## src/rtl/fix2flt_engine.sv

```systemverilog
// Converts 16-bit two's-complement words in data memory to IEEE-754 half precision.
// The result is rounded to nearest even. The block is a byte-wide bus master with a start/done handshake.
module fix2flt_engine #(
    parameter int AW        = 8,
    parameter int SRC_BASE  = 0,
    parameter int DST_BASE  = 30,
    parameter int NUM_WORDS = 15
) (
    input  logic          clk,
    input  logic          reset,
    input  logic          start,
    output logic          done,
    output logic [AW-1:0] mem_addr,
    output logic          mem_read,
    output logic          mem_write,
    output logic [7:0]    mem_wdata,
    input  logic [7:0]    mem_rdata,
    output logic [2:0]    dbg_state
);

    // Memory handshake: mem_read samples mem_rdata combinationally in the same cycle.
    // mem_write commits mem_wdata at mem_addr on the next rising clk.
    // The two strobes are never asserted together.
    typedef enum logic [2:0] {
        S_IDLE  = 3'd0,
        S_RD_HI = 3'd1,
        S_RD_LO = 3'd2,
        S_NORM  = 3'd3,
        S_ROUND = 3'd4,
        S_WR_HI = 3'd5,
        S_WR_LO = 3'd6,
        S_FIN   = 3'd7
    } state_t;

    state_t        state_q, state_d;
    logic          start_q;
    logic [6:0]    idx_q, idx_d;
    logic [7:0]    msb_q, msb_d;
    logic [15:0]   mag_q, mag_d;
    logic [3:0]    k_q, k_d;
    logic          sign_q, sign_d;
    logic [15:0]   result_q, result_d;

    logic          start_edge;
    logic [15:0]   x_full;
    logic [15:0]   mag_abs;
    logic [4:0]    exp_base;
    logic          round_up;
    logic [14:0]   rounded;
    logic [AW-1:0] src_addr;
    logic [AW-1:0] dst_addr;
    logic          last_word;

    assign start_edge = start & ~start_q;
    assign x_full     = {msb_q, mem_rdata};
    assign mag_abs    = x_full[15] ? (~x_full + 16'd1) : x_full;
    assign exp_base   = 5'd30 - {1'b0, k_q};
    assign round_up   = mag_q[4] & ((|mag_q[3:0]) | mag_q[5]);
    // A mantissa carry-out ripples straight into the exponent field.
    assign rounded    = {exp_base, mag_q[14:5]} + {14'd0, round_up};
    assign src_addr   = AW'(SRC_BASE) + AW'({idx_q, 1'b0});
    assign dst_addr   = AW'(DST_BASE) + AW'({idx_q, 1'b0});
    assign last_word  = (idx_q == 7'(NUM_WORDS - 1));

    always_comb begin
        state_d   = state_q;
        idx_d     = idx_q;
        msb_d     = msb_q;
        mag_d     = mag_q;
        k_d       = k_q;
        sign_d    = sign_q;
        result_d  = result_q;
        mem_addr  = '0;
        mem_read  = 1'b0;
        mem_write = 1'b0;
        mem_wdata = 8'd0;
        case (state_q)
            S_IDLE, S_FIN: begin
                if (start_edge) begin
                    idx_d   = 7'd0;
                    state_d = S_RD_HI;
                end
            end
            S_RD_HI: begin
                mem_read = 1'b1;
                mem_addr = src_addr;
                msb_d    = mem_rdata;
                state_d  = S_RD_LO;
            end
            S_RD_LO: begin
                mem_read = 1'b1;
                mem_addr = src_addr + AW'(1);
                sign_d   = x_full[15];
                mag_d    = mag_abs;
                k_d      = 4'd0;
                if (x_full == 16'd0) begin
                    result_d = 16'd0;
                    state_d  = S_WR_HI;
                end else begin
                    state_d = S_NORM;
                end
            end
            S_NORM: begin
                if (!mag_q[15]) begin
                    mag_d = mag_q << 1;
                    k_d   = k_q + 4'd1;
                end else begin
                    state_d = S_ROUND;
                end
            end
            S_ROUND: begin
                result_d = {sign_q, rounded};
                state_d  = S_WR_HI;
            end
            S_WR_HI: begin
                mem_write = 1'b1;
                mem_addr  = dst_addr;
                mem_wdata = result_q[15:8];
                state_d   = S_WR_LO;
            end
            S_WR_LO: begin
                mem_write = 1'b1;
                mem_addr  = dst_addr + AW'(1);
                mem_wdata = result_q[7:0];
                idx_d     = idx_q + 7'd1;
                state_d   = last_word ? S_FIN : S_RD_HI;
            end
            default: state_d = S_IDLE;
        endcase
    end

    always_ff @(posedge clk or posedge reset) begin
        if (reset) begin
            state_q  <= S_IDLE;
            start_q  <= 1'b0;
            idx_q    <= 7'd0;
            msb_q    <= 8'd0;
            mag_q    <= 16'd0;
            k_q      <= 4'd0;
            sign_q   <= 1'b0;
            result_q <= 16'd0;
        end else begin
            state_q  <= state_d;
            start_q  <= start;
            idx_q    <= idx_d;
            msb_q    <= msb_d;
            mag_q    <= mag_d;
            k_q      <= k_d;
            sign_q   <= sign_d;
            result_q <= result_d;
        end
    end

    assign done      = (state_q == S_FIN);
    assign dbg_state = state_q;

endmodule

```

## config.mk

```make
export PLATFORM = ihp-sg13g2
export DESIGN_NAME = fix2flt_engine
export DESIGN_NICKNAME = d
export VERILOG_FILES = /design/src/rtl/fix2flt_engine.sv
export SDC_FILE = /design/constraint.sdc
export NUM_CORES = 1
export LEC_CHECK = 0
export BUFFER_PORTS_ARGS = -buffer_cell sg13g2_buf_1
export CAP_MARGIN = 10
export CELL_PAD_IN_SITES_DETAIL_PLACEMENT = 1
export CELL_PAD_IN_SITES_GLOBAL_PLACEMENT = 1
export CORE_MARGIN = 20
export CORE_UTILIZATION = 47
export CTS_CLUSTER_SIZE = 4
export DETAILED_ROUTE_END_ITERATION = 8
export GPL_ROUTABILITY_DRIVEN = 1
export PLACE_DENSITY = 0.81
export SLEW_MARGIN = 20
export SYNTH_ARGS = -nofsm -noshare
export SYNTH_HDL_FRONTEND = slang
export SYNTH_SLANG_ARGS = --single-unit
```

## constraint.sdc

```tcl
create_clock -name clk -period 1.4 [get_ports clk]
set_clock_uncertainty 0.05 [all_clocks]
set_input_delay 0.07 -clock clk [delete_from_list [all_inputs] [get_ports clk]]
set_output_delay 0.07 -clock clk [all_outputs]
set_load 0.03 [all_outputs]
```

## ihp-sg13g2_excerpts/config.mk

```make
# Excerpt of ihp-sg13g2/config.mk
# The design's config.mk overrides what is set with ?=.
export DONT_USE_CELLS += \
sg13g2_lgcp_1 \
sg13g2_sighold \
sg13g2_slgcp_1 \
sg13g2_dfrbp_2
export MIN_ROUTING_LAYER    ?= Metal2
export MAX_ROUTING_LAYER    ?= Metal5
```

## ihp-sg13g2_excerpts/tech.lef

```lef
# Excerpt of ihp-sg13g2/lef/sg13g2_tech.lef
LAYER Metal2
  TYPE ROUTING ;
  DIRECTION VERTICAL ;
  PITCH 0.48 ;
  WIDTH 0.20 ;
END Metal2
LAYER Metal3
  TYPE ROUTING ;
  DIRECTION HORIZONTAL ;
  PITCH 0.42 ;
  WIDTH 0.20 ;
END Metal3
LAYER Metal4
  TYPE ROUTING ;
  DIRECTION VERTICAL ;
  PITCH 0.48 ;
  WIDTH 0.20 ;
END Metal4
LAYER Metal5
  TYPE ROUTING ;
  DIRECTION HORIZONTAL ;
  PITCH 0.42 ;
  WIDTH 0.20 ;
END Metal5
# Excerpt of ihp-sg13g2/lef/sg13g2_stdcell.lef
SITE CoreSite
  CLASS CORE ;
  SIZE 0.48 BY 3.78 ;
END CoreSite
```

## ihp-sg13g2_excerpts/setRC.tcl

```tcl
# Excerpt of ihp-sg13g2/setRC.tcl
# kohm/um and pF/um, for estimates until the routed wires are extracted.
set_layer_rc -layer Metal2 -resistance 2.53519E-03 -capacitance 1.69121E-04
set_layer_rc -layer Metal3 -resistance 1.54329E-03 -capacitance 1.82832E-04
set_layer_rc -layer Metal4 -resistance 6.31424E-04 -capacitance 1.66454E-04
set_layer_rc -layer Metal5 -resistance 6.84051E-04 -capacitance 8.57431E-05
set_wire_rc -signal -resistance 2.07259E-03 -capacitance 1.73072E-04
set_wire_rc -clock -resistance 2.48603E-03 -capacitance 1.44812E-04
```

## ihp-sg13g2_excerpts/cells.lib

```liberty
/* Excerpt of the cell library that the flow read, with its values unchanged. It holds, for a
   selection of cell families, the type with the most instances after synthesis (run 1). It also
   covers part of the worst setup path after layout (run 1). Some of that path's arcs have their
   delay table, with only the index points near the path's slews and loads. Where several tables fit
   an arc's edges, the slowest sets its delay; tables that set no delay on this path are left out.
   Other cells, attributes and tables are omitted. */
/* ihp-sg13g2/lib/sg13g2_stdcell_typ_1p20V_25C.lib */
library (sg13g2_stdcell_typ_1p20V_25C) {
  delay_model : table_lookup;
  capacitive_load_unit (1,pf);
  leakage_power_unit : "1pW";
  time_unit : "1ns";
  voltage_unit : "1V";
  nom_temperature : 25;
  nom_voltage : 1.2;
  operating_conditions (sg13g2_stdcell_typ_1p20V_25C) {
    process : 1;
    temperature : 25;
    voltage : 1.2;
  }
  lu_table_template (TIMING_DELAY_7x7ds1) {
    variable_1 : input_net_transition;
    variable_2 : total_output_net_capacitance;
  }
  cell (sg13g2_a21oi_1) {
    area : 9.072;
    pin (Y) {
      direction : "output";
      function : "!((A1*A2)+B1)";
      timing () {
        related_pin : "A2";
        timing_sense : negative_unate;
        timing_type : combinational;
        cell_fall (TIMING_DELAY_7x7ds1) {
          index_1 ("0.174, 0.3294");
          index_2 ("0.001, 0.0234, 0.039");
          values ( \
            "0.0914559, 0.207923, 0.275062", \
            "0.117786, 0.261257, 0.336195" \
          );
        }
      }
    }
    pin (A1) {
      direction : "input";
      capacitance : 0.00301392;
    }
    pin (A2) {
      direction : "input";
      capacitance : 0.00304949;
    }
    pin (B1) {
      direction : "input";
      capacitance : 0.00287829;
    }
  }
  cell (sg13g2_dfrbpq_1) {
    area : 48.9888;
    cell_leakage_power : 510.516;
    pin (Q) {
      direction : "output";
      function : "IQ";
      timing () {
        related_pin : "CLK";
        timing_sense : non_unate;
        timing_type : rising_edge;
        cell_rise (TIMING_DELAY_7x7ds1) {
          index_1 ("0.0186, 0.0966");
          index_2 ("0.0234, 0.039");
          values ( \
            "0.221556, 0.264872", \
            "0.259702, 0.303134" \
          );
        }
      }
    }
    pin (CLK) {
      direction : "input";
      capacitance : 0.00276968;
    }
    pin (D) {
      direction : "input";
      capacitance : 0.00141962;
    }
    pin (RESET_B) {
      direction : "input";
      capacitance : 0.00508666;
    }
    ff (IQ,IQN) {
      clear : "RESET_B'";
      clocked_on : "CLK";
      next_state : "D";
    }
  }
  cell (sg13g2_nand2_1) {
    area : 7.2576;
    cell_leakage_power : 81.2456;
    pin (Y) {
      direction : "output";
      function : "!(A*B)";
    }
    pin (A) {
      direction : "input";
      capacitance : 0.00288593;
    }
    pin (B) {
      direction : "input";
      capacitance : 0.00297812;
    }
  }
  cell (sg13g2_nand3_1) {
    area : 9.072;
    pin (Y) {
      direction : "output";
      function : "!(A*B*C)";
      timing () {
        related_pin : "A";
        timing_sense : negative_unate;
        timing_type : combinational;
        cell_fall (TIMING_DELAY_7x7ds1) {
          index_1 ("0.0966, 0.174");
          index_2 ("0.001, 0.0234, 0.039");
          values ( \
            "0.0694206, 0.217081, 0.310674", \
            "0.0856332, 0.252329, 0.347774" \
          );
        }
      }
    }
    pin (A) {
      direction : "input";
      capacitance : 0.00287977;
    }
    pin (B) {
      direction : "input";
      capacitance : 0.00300949;
    }
    pin (C) {
      direction : "input";
      capacitance : 0.00297917;
    }
  }
  cell (sg13g2_nor4_2) {
    area : 21.7728;
    pin (Y) {
      direction : "output";
      function : "!(A+B+C+D)";
      timing () {
        related_pin : "B";
        timing_sense : negative_unate;
        timing_type : combinational;
        cell_rise (TIMING_DELAY_7x7ds1) {
          index_1 ("0.0966, 0.174");
          index_2 ("0.001, 0.0468");
          values ( \
            "0.131772, 0.407908", \
            "0.148284, 0.429142" \
          );
        }
      }
    }
    pin (A) {
      direction : "input";
      capacitance : 0.00575888;
    }
    pin (B) {
      direction : "input";
      capacitance : 0.00571716;
    }
    pin (C) {
      direction : "input";
      capacitance : 0.00567206;
    }
    pin (D) {
      direction : "input";
      capacitance : 0.00553397;
    }
  }
  cell (sg13g2_o21ai_1) {
    area : 9.072;
    cell_leakage_power : 126.64;
    pin (Y) {
      direction : "output";
      function : "!((A1+A2)*B1)";
      timing () {
        related_pin : "A2";
        timing_sense : negative_unate;
        timing_type : combinational;
        cell_rise (TIMING_DELAY_7x7ds1) {
          index_1 ("0.0186, 0.0966, 0.174");
          index_2 ("0.001, 0.0234");
          values ( \
            "0.0584838, 0.216364", \
            "0.0878974, 0.251992", \
            "0.108542, 0.286795" \
          );
        }
      }
    }
    pin (A1) {
      direction : "input";
      capacitance : 0.00337155;
    }
    pin (A2) {
      direction : "input";
      capacitance : 0.0033406;
    }
    pin (B1) {
      direction : "input";
      capacitance : 0.00320963;
    }
  }
  cell (sg13g2_xor2_1) {
    area : 14.5152;
    pin (X) {
      direction : "output";
      function : "(A^B)";
      timing () {
        related_pin : "B";
        timing_sense : positive_unate;
        timing_type : combinational;
        when : "!A";
        cell_fall (TIMING_DELAY_7x7ds1) {
          index_1 ("0.0186, 0.0966, 0.174");
          index_2 ("0.001, 0.0234");
          values ( \
            "0.0809645, 0.141876", \
            "0.112178, 0.174534", \
            "0.133433, 0.197358" \
          );
        }
      }
    }
    pin (A) {
      direction : "input";
      capacitance : 0.00574527;
    }
    pin (B) {
      direction : "input";
      capacitance : 0.00513561;
    }
  }
}
```

The excerpt's cells in the synthesized netlist (run 1)
{"cell": "dfrbpq_1", "n": 56, "area_um2": 2743.4}
{"cell": "nand2_1", "n": 39, "area_um2": 283.0}
{"cell": "o21ai_1", "n": 36, "area_um2": 326.6}
{"cell": "a21oi_1", "n": 17, "area_um2": 154.2}
{"cell": "nand3_1", "n": 15, "area_um2": 136.1}
{"cell": "xor2_1", "n": 13, "area_um2": 188.7}
{"cell": "nor4_2", "n": 3, "area_um2": 65.3}
{"cell": "other types (25)", "n": 188, "area_um2": 1962.3}
{"cell": "total", "n": 367, "area_um2": 5859.6}

Slew, load and delay along the final worst setup path (run 1)
Loads are pin plus wire capacitance. Wire resistance can move a delay away from a plain table lookup.
{"block": "layout_path_start", "path_type": "register -> register", "launch_clock_arrival_ns": 0.2330}
{"cell": "dfrbpq_1", "pins": "CLK -> Q", "edge_in_out": "rise -> rise", "input_wire_delay_ns": 0.0000, "input_transition_ns": 0.0470, "load_cap_pF": 0.0254, "cell_delay_ns": 0.2408, "t_out_ns": 0.4738}
{"cell": "nand3_1", "pins": "A -> Y", "edge_in_out": "rise -> fall", "input_wire_delay_ns": 0.0001, "input_transition_ns": 0.1087, "load_cap_pF": 0.0164, "cell_delay_ns": 0.1757, "t_out_ns": 0.6496}
{"cell": "nor4_2", "pins": "B -> Y", "edge_in_out": "fall -> rise", "input_wire_delay_ns": 0.0003, "input_transition_ns": 0.1626, "load_cap_pF": 0.0278, "cell_delay_ns": 0.3099, "t_out_ns": 0.9598}
{"cell": "a21oi_1", "pins": "A2 -> Y", "edge_in_out": "rise -> fall", "input_wire_delay_ns": 0.0003, "input_transition_ns": 0.2875, "load_cap_pF": 0.0097, "cell_delay_ns": 0.1636, "t_out_ns": 1.1237}
{"cell": "xor2_1", "pins": "B -> X", "edge_in_out": "fall -> fall", "input_wire_delay_ns": 0.0001, "input_transition_ns": 0.1039, "load_cap_pF": 0.0066, "cell_delay_ns": 0.1298, "t_out_ns": 1.2535}
{"cell": "o21ai_1", "pins": "A2 -> Y", "edge_in_out": "fall -> rise", "input_wire_delay_ns": 0.0001, "input_transition_ns": 0.0704, "load_cap_pF": 0.0027, "cell_delay_ns": 0.0906, "t_out_ns": 1.3442}
{"block": "layout_capture", "arrival_time_ns": 1.3442, "required_time_ns": 1.4537, "setup_slack_ns": 0.1095}

==> results.md, run 1 <==
* Status: completed
* CTS buffer count at 9
* Grt total ovfl at 0
* Metal4 wire len at 139 um
* PD cells at around 1000 nW/um^2
* H-tree Lvls at 3
* Hold Crit Class: in -> reg
* Top_reg_cell synth: dfrbpq_1
* Global-route wire length before repair at 18.78 mm
* Sequential share of the synthesized area at 0.4682
* Clock-pin transition on the worst setup and hold timing paths at 50 ps
* CTS root buf: buf_4
* Synth Area per Inst at 15.97 sq um
* Hold depth at 2
* CP startpoint kind: register
* Max_cap viols at 0
* Share of cells above drive strength 1 at 0.08407
* Overall Global Routing Usage at 0.06907
* DRT antenna net count at 0
* Synth cell types at 32
* # diodes at 0
* Slowest stage cell, crit path: nor4_2
* Setup-failing EPs final at 0
* Final Cell Area at 6588 sq um
* Worst R2R End: result_q[11]$_DFFE_PP0P_
* Final wirelength at approximately 12 mm
* Die Area at 23,000 sq um
* Max VDD drop at 15.44 mV
* Largest net degree at the start of global routing at 9
* Worst slew pin tran at 299.2 ps
* Seq cells post-synth at 56
* Num tapcells at 0
* WL Metal2 at between 6 and 7 mm
* Area delta synth->final at 12.41%
* Worst Path Required at 1450 ps
* Critical path type: reg -> reg
* Die height at 151.7 um
* Fin. Hold Viols at 0
* Final Hold Slack at 36.63 ps
* # IOs at 33
* Post-DP HPWL at about 9.4 mm
* CP Max Fanout at 5
* CP max stage delay at between 300 and 400 ps
* Max Root-Sink Buffers at 2
* Crit path buffers/inverters at 0
* DR WL Metal3 at around 5 mm
* Buffers on Ports at 32
* First-pass detailed-route iteration total at 4
* R2R cell count at 5
* GP Congestion at between 0.5 and 0.6
* CTS tree: done
* Tot Pwr at 6681 uW
* WP data arrival at 1340 ps
* Vias/cell at 6.398
* Die span in x at 151.7 um
* Fin crit period at 1291 ps
* Row Count at 28
* Core area at approximately 12,000 sq um
* Finished Core Util at 0.5590
* Unrepaired setup endpoints after global routing: false
* R2r setup slk at around 110 ps
* Fmax at 0.7749 GHz
* Initial DRC count at 120
* Starting Density at 0.4972
* Pleak at a little over 0.3 uW
* Reg-to-reg startpoint: mag_q[6]$_DFFE_PP0P_
* Cell count after synthesis at 367
* CP delay by family, top: simple AND/OR/NAND/NOR gates
* Max Used Layer: Metal4
* Hold EP: msb_q[3]$_DFFE_PP0P_
* Initial antenna violation count at 0
* # DRC at 0
* CP endpoint kind: register
* NumNets Final at 465
* Hold path start: mem_rdata[3]
* WL/cell at 25.71 um
* Cell Area, Placed at ~6400 sq um
* Fin. max-slew vios at 0
* Post-Synthesis Cell Area at 5861 sq um
* Final Cycle Share at 0.9218
* Worst-Skew Late Latency at 240 ps
* Worst slew margin at 0.8807
* Max-fanout violation count at 0
* Mapped Nets at 378
* CTS Sinks at 56
* Number of global-route vias before repair at between 3,000 and 4,000
* Synth Warn # at 1
* Number of fill cells at 811
* Critical-path cell list: nand3_1 > nor4_2 > a21oi_1 > xor2_1 > o21ai_1
* Via Count at 2,892
-- placed cells by master (no fill, tap or decap), types with 14 or more instances in the layout --
master,count
a21oi_1,17
a22oi_1,24
buf_1,77
buf_2,14
dfrbpq_1,56
nand2_1,39
nand3_1,15
nor2_1,27
o21ai_1,36
xnor2_1,15
-- power by group --
| part | internal [uW] | switching, uW |
|---|---|---|
| Sequential | 3130 | 406 |
| Clock | 237 | 324 |
| Combinational | 1060 | 1530 |
| Total | 4420 | 2260 |
-- through the flow --
stage | worst slack [ps] | setup TNS, ps | std cells
2_1_floorplan | 74.65 | 0 | 367
4_1_cts | -12.93 | -12.93 | 450
3_5_place_dp | 104.9 | 0 | 437
6_report | 109.5 | 0 | 452
3_3_place_gp | 138.4 | 0 | 437
5_1_grt | 3.577 | 0 | 452
-- cell families (layout without fill, tap and decap cells) --
kind of cell / count (synthesis) / after routing / synth area share
and+or+nand+nor: 156 / 156 / 0.2421
AOI/OAI and AO/OA: 83 / 83 / 0.1401
DFF: 56 / 56 / 0.4682
buffers and inverters: 32 / 117 / 0.04304
xor gates and xnor gates: 28 / 28 / 0.06936
muxes: 12 / 12 / 0.03716
-- synth_stat cells, types with 2 or more instances --
cell,n,area (sq um)
nor2b_1,14,127.0
nand3b_1,3,38.10
buf_1,13,94.35
xnor2_1,15,217.7
nor4_1,7,76.20
buf_8,2,47.17
nor4_2,3,65.32
a21o_1,4,50.80
nand2b_1,9,81.65
o21ai_1,36,326.6
buf_2,2,18.14
nand3_1,15,136.1
nor3_1,9,81.65
xor2_1,13,188.7
nand2_1,39,283.0
nor2_1,29,210.5
inv_1,13,70.76
dfrbpq_1,56,2743
or4_1,5,72.58
and2_1,6,54.43
a21oi_1,17,154.2
a22oi_1,24,260.4
mux2_1,12,217.7
or3_1,3,38.10
and3_1,2,25.40
nand4_1,10,108.9
-- sequential cells by signal (all words and copies together) (netlist names) --
signal / count
msb_q: 8
sign_q: 1
start_q: 1
result_q: 16
idx_q: 7
dbg_state: 3
k_q: 4
mag_q: 16
-- metal layers --
metal / global-route usage / vias up
Metal5: 0 / -
Metal4: 0 / 0
Metal3: 0.1059 / 34
Metal2: 0.1792 / 1344
Metal1: - / 1514
-- how the worst max path moves through the flow --
stage                        startpoint                       end  slack (ps)  depth (start not counted)
6_report           mag_q[6]$_DFFE_PP0P_  result_q[11]$_DFFE_PP0P_         110                          5
5_1_grt        dbg_state[0]$_DFFE_PP0P_              mem_wdata[6]           4                          6
4_1_cts        dbg_state[1]$_DFFE_PP0P_              mem_wdata[6]         -10                          6
3_5_place_dp               mem_rdata[3]  result_q[15]$_DFFE_PP0P_         100                          8
3_3_place_gp               mem_rdata[3]  result_q[15]$_DFFE_PP0P_         140                          8
2_1_floorplan  dbg_state[0]$_DFFE_PP0P_      mag_q[9]$_DFFE_PP0P_          70                          7
-- worst reg2reg max path, delay by kind of cell, from the launching register on --
kind                      cells  stage delay, ps
xor gates and xnor gates      1             130
and+or+nand+nor               2             490
DFF                           1             240
AOI/OAI and AO/OA             2             250
-- layout make-up --
cell class | count | area, sq um | area share
Sequential cell | 56 | 2743 | 0.4164
Clock buffer | 9 | 130.6 | 0.01983
Timing Repair Buffer | 94 | 740.3 | 0.1124
Multi-Input combinational cell | 279 | 2894 | 0.4393
Inverter | 14 | 79.83 | 0.01212
-- timing repair --
action,in CTS,in global routing
setup endpoints to repair,14,17
resized for setup,5,12
hold buffers,1,0
endpoints found under the hold margin,1,0
setup buffers,3,2
pin swaps,0,1
Note: power is estimated with default switching activity, not from simulation.
==> inputs of run 2 (changes only) <==
CORE_MARGIN = default   (was 20)
==> run 2 against run 1 <==
  * Die area is 6.5% lower
  * Wire length is 2.3% higher
  * Sequential share of layout area is 0.35 points higher
  * Sequential power hardly changed
  * Combinational power is 2% lower
  * Global-route usage is 0.90 points higher
  * Fmax is 0.87% lower
  * Flip-flop and latch count stayed put
  * Critical path type is now reg -> out
  * Critical endpoint is now mem_wdata[3]
  * Largest cell class unchanged
  * Largest power group unchanged
  * Highest routed layer unchanged
==> results.md, run 2 (synthesis gave the netlist of run 1 again) <==
* Status: completed
* CP startpoint: dbg_state[0]$_DFFE_PP0P_
* Vias/cell at around 6.5
* Max-fanout violation count at 0
* Pleak at 0.3369 uW
* Fin crit period at 1302 ps
* Row Count at 29
* Setup-failing EPs final at 0
* CP startpoint kind: register
* Initial DRC count at 223
* Final wirelength at ~12 mm
* Largest net degree at the start of global routing at 9
* Number of global-route vias before repair at slightly above 3,000
* Max_cap viols at 0
* Overall Global Routing Usage at 0.07804
* Num tapcells at 0
* GP Congestion at 0.4708
* Cell Area, Placed at 6332 sq um
* NumNets Final at 463
* Starting Density at 0.4801
* Final setup TNS at 0 ps
* Fin. max-slew vios at 0
* Hold path start: mem_rdata[5]
* Via Count at 2,916
* Critical path type: reg -> out
* Final Cycle Share at 0.9298
* Share of cells above drive strength 1 at 0.08000
* Max VDD drop at 16.72 mV
* Die height at roughly 150 um
* Reg-to-reg startpoint: msb_q[4]$_DFFE_PP0P_
* Number of fill cells at 854
* DRT antenna net count at 0
* CTS buffer count at 9
* Initial antenna violation count at 0
* Worst Path Required at 1280 ps
* WP data arrival at 1180 ps
* Biggest regs: mag_q (16), result_q (16), msb_q (8)
* WL/cell at about 26 um
* CP Max Fanout at 8
* Die span in x at 146.7 um
* Global-route wire length before repair at 19.51 mm
* CTS root buf: buf_4
* CTS tree: done
* Fin. Hold Viols at 0
* Hold Crit Class: in -> reg
* Clock-pin transition on the worst setup and hold timing paths at 60 ps
* Core area at 12,210 sq um
* PD cells at 1020 nW/um^2
* Buffers on Ports at 32
* Die Area at approximately 22,000 sq um
* Worst slew margin at 0.8694
* First-pass detailed-route iteration total at 4
* # IOs at 33
* # diodes at 0
* # DRC at 0
* Area delta synth->final at 11.70%
* Most common cell after layout, fill and taps aside: buf_1
* Fmax at 0.7682 GHz
* Unrepaired setup endpoints after global routing: false
* Final Cell Area at 6546 sq um
* Max Root-Sink Buffers at 2
* CP endpoint kind: output port
* H-tree Lvls at 3
* Commonest cells after routing, fill and taps aside: buf_1, dfrbpq_1, nand2_1
* Grt total ovfl at 0
* Post-DP HPWL at 9.316 mm
* Worst slew pin tran at 327.4 ps
* CTS Sinks at 56
* Worst-Skew Late Latency at 240 ps
## run 2: final timing paths
path                                            end  slack, ps  depth (start not counted)
max                                    mem_wdata[3]        100                          6
min                            msb_q[5]$_DFFE_PP0P_         20                          2
min in group asynchronous  result_q[10]$_DFFE_PP0P_        140                          2
max in group asynchronous      idx_q[2]$_DFFE_PP0P_        740                          4
min reg2reg                      sign_q$_DFFE_PP0P_        240                          2
max reg2reg                 result_q[2]$_DFFE_PP0P_        110                          7
## run 2: power by group
| group | total [uW] | internal [uW] | switching [uW] |
|---|---|---|---|
| clock network | 575 | 238 | 337 |
| registers | 3560 | 3140 | 424 |
| logic | 2550 | 1020 | 1530 |
## run 2: timing repair
action	in CTS	in global routing
pin swaps	0	1
resized for setup	7	9
hold buffers	1	0
endpoints found under the hold margin	1	0
cloned	0	0
setup buffers	2	2
endpoints found under the setup margin	16	32
## run 2: per-stage QoR
| stage | utilization | cells | total power, uW | hold WS, ps | setup slack, ps |
|---|---|---|---|---|---|
| 2_1_floorplan | - | 367 | 5293 | 52.23 | 74.65 |
| 3_3_place_gp | 0.5187 | 436 | 5931 | 115.5 | 127.1 |
| 3_5_place_dp | 0.5187 | 436 | 6057 | 121.1 | 88.49 |
| 4_1_cts | 0.5331 | 448 | 6670 | 6.310 | 38.34 |
| 5_1_grt | 0.5363 | 450 | 7107 | 8.929 | 1.533 |
| 6_report | 0.5363 | 450 | 6680 | 15.18 | 98.21 |
## run 2: worst max-delay path, stage by stage (launching register included)
cell,delay [ps]
dfrbpq_2,220
nand2b_1,130
inv_2,110
buf_2,160
a22oi_1,110
nor2b_1,60
buf_1,150
## run 2: per-layer routing
layer   vias up  global-route usage  wire [um]
Metal5        -                   0          0
Metal4        0                   0        231
Metal3       45              0.1099       4977
Metal2     1367              0.2151       6685
Metal1     1504                   -          -
## run 2: cell type report
class,instances,area [sq um],share of cell area
Sequential cell,56,2749,0.4199
Clock buffer,9,130.6,0.01996
Inverter,14,79.83,0.01220
Timing Repair Buffer,92,714.9,0.1092
Multi-Input combinational cell,279,2872,0.4387
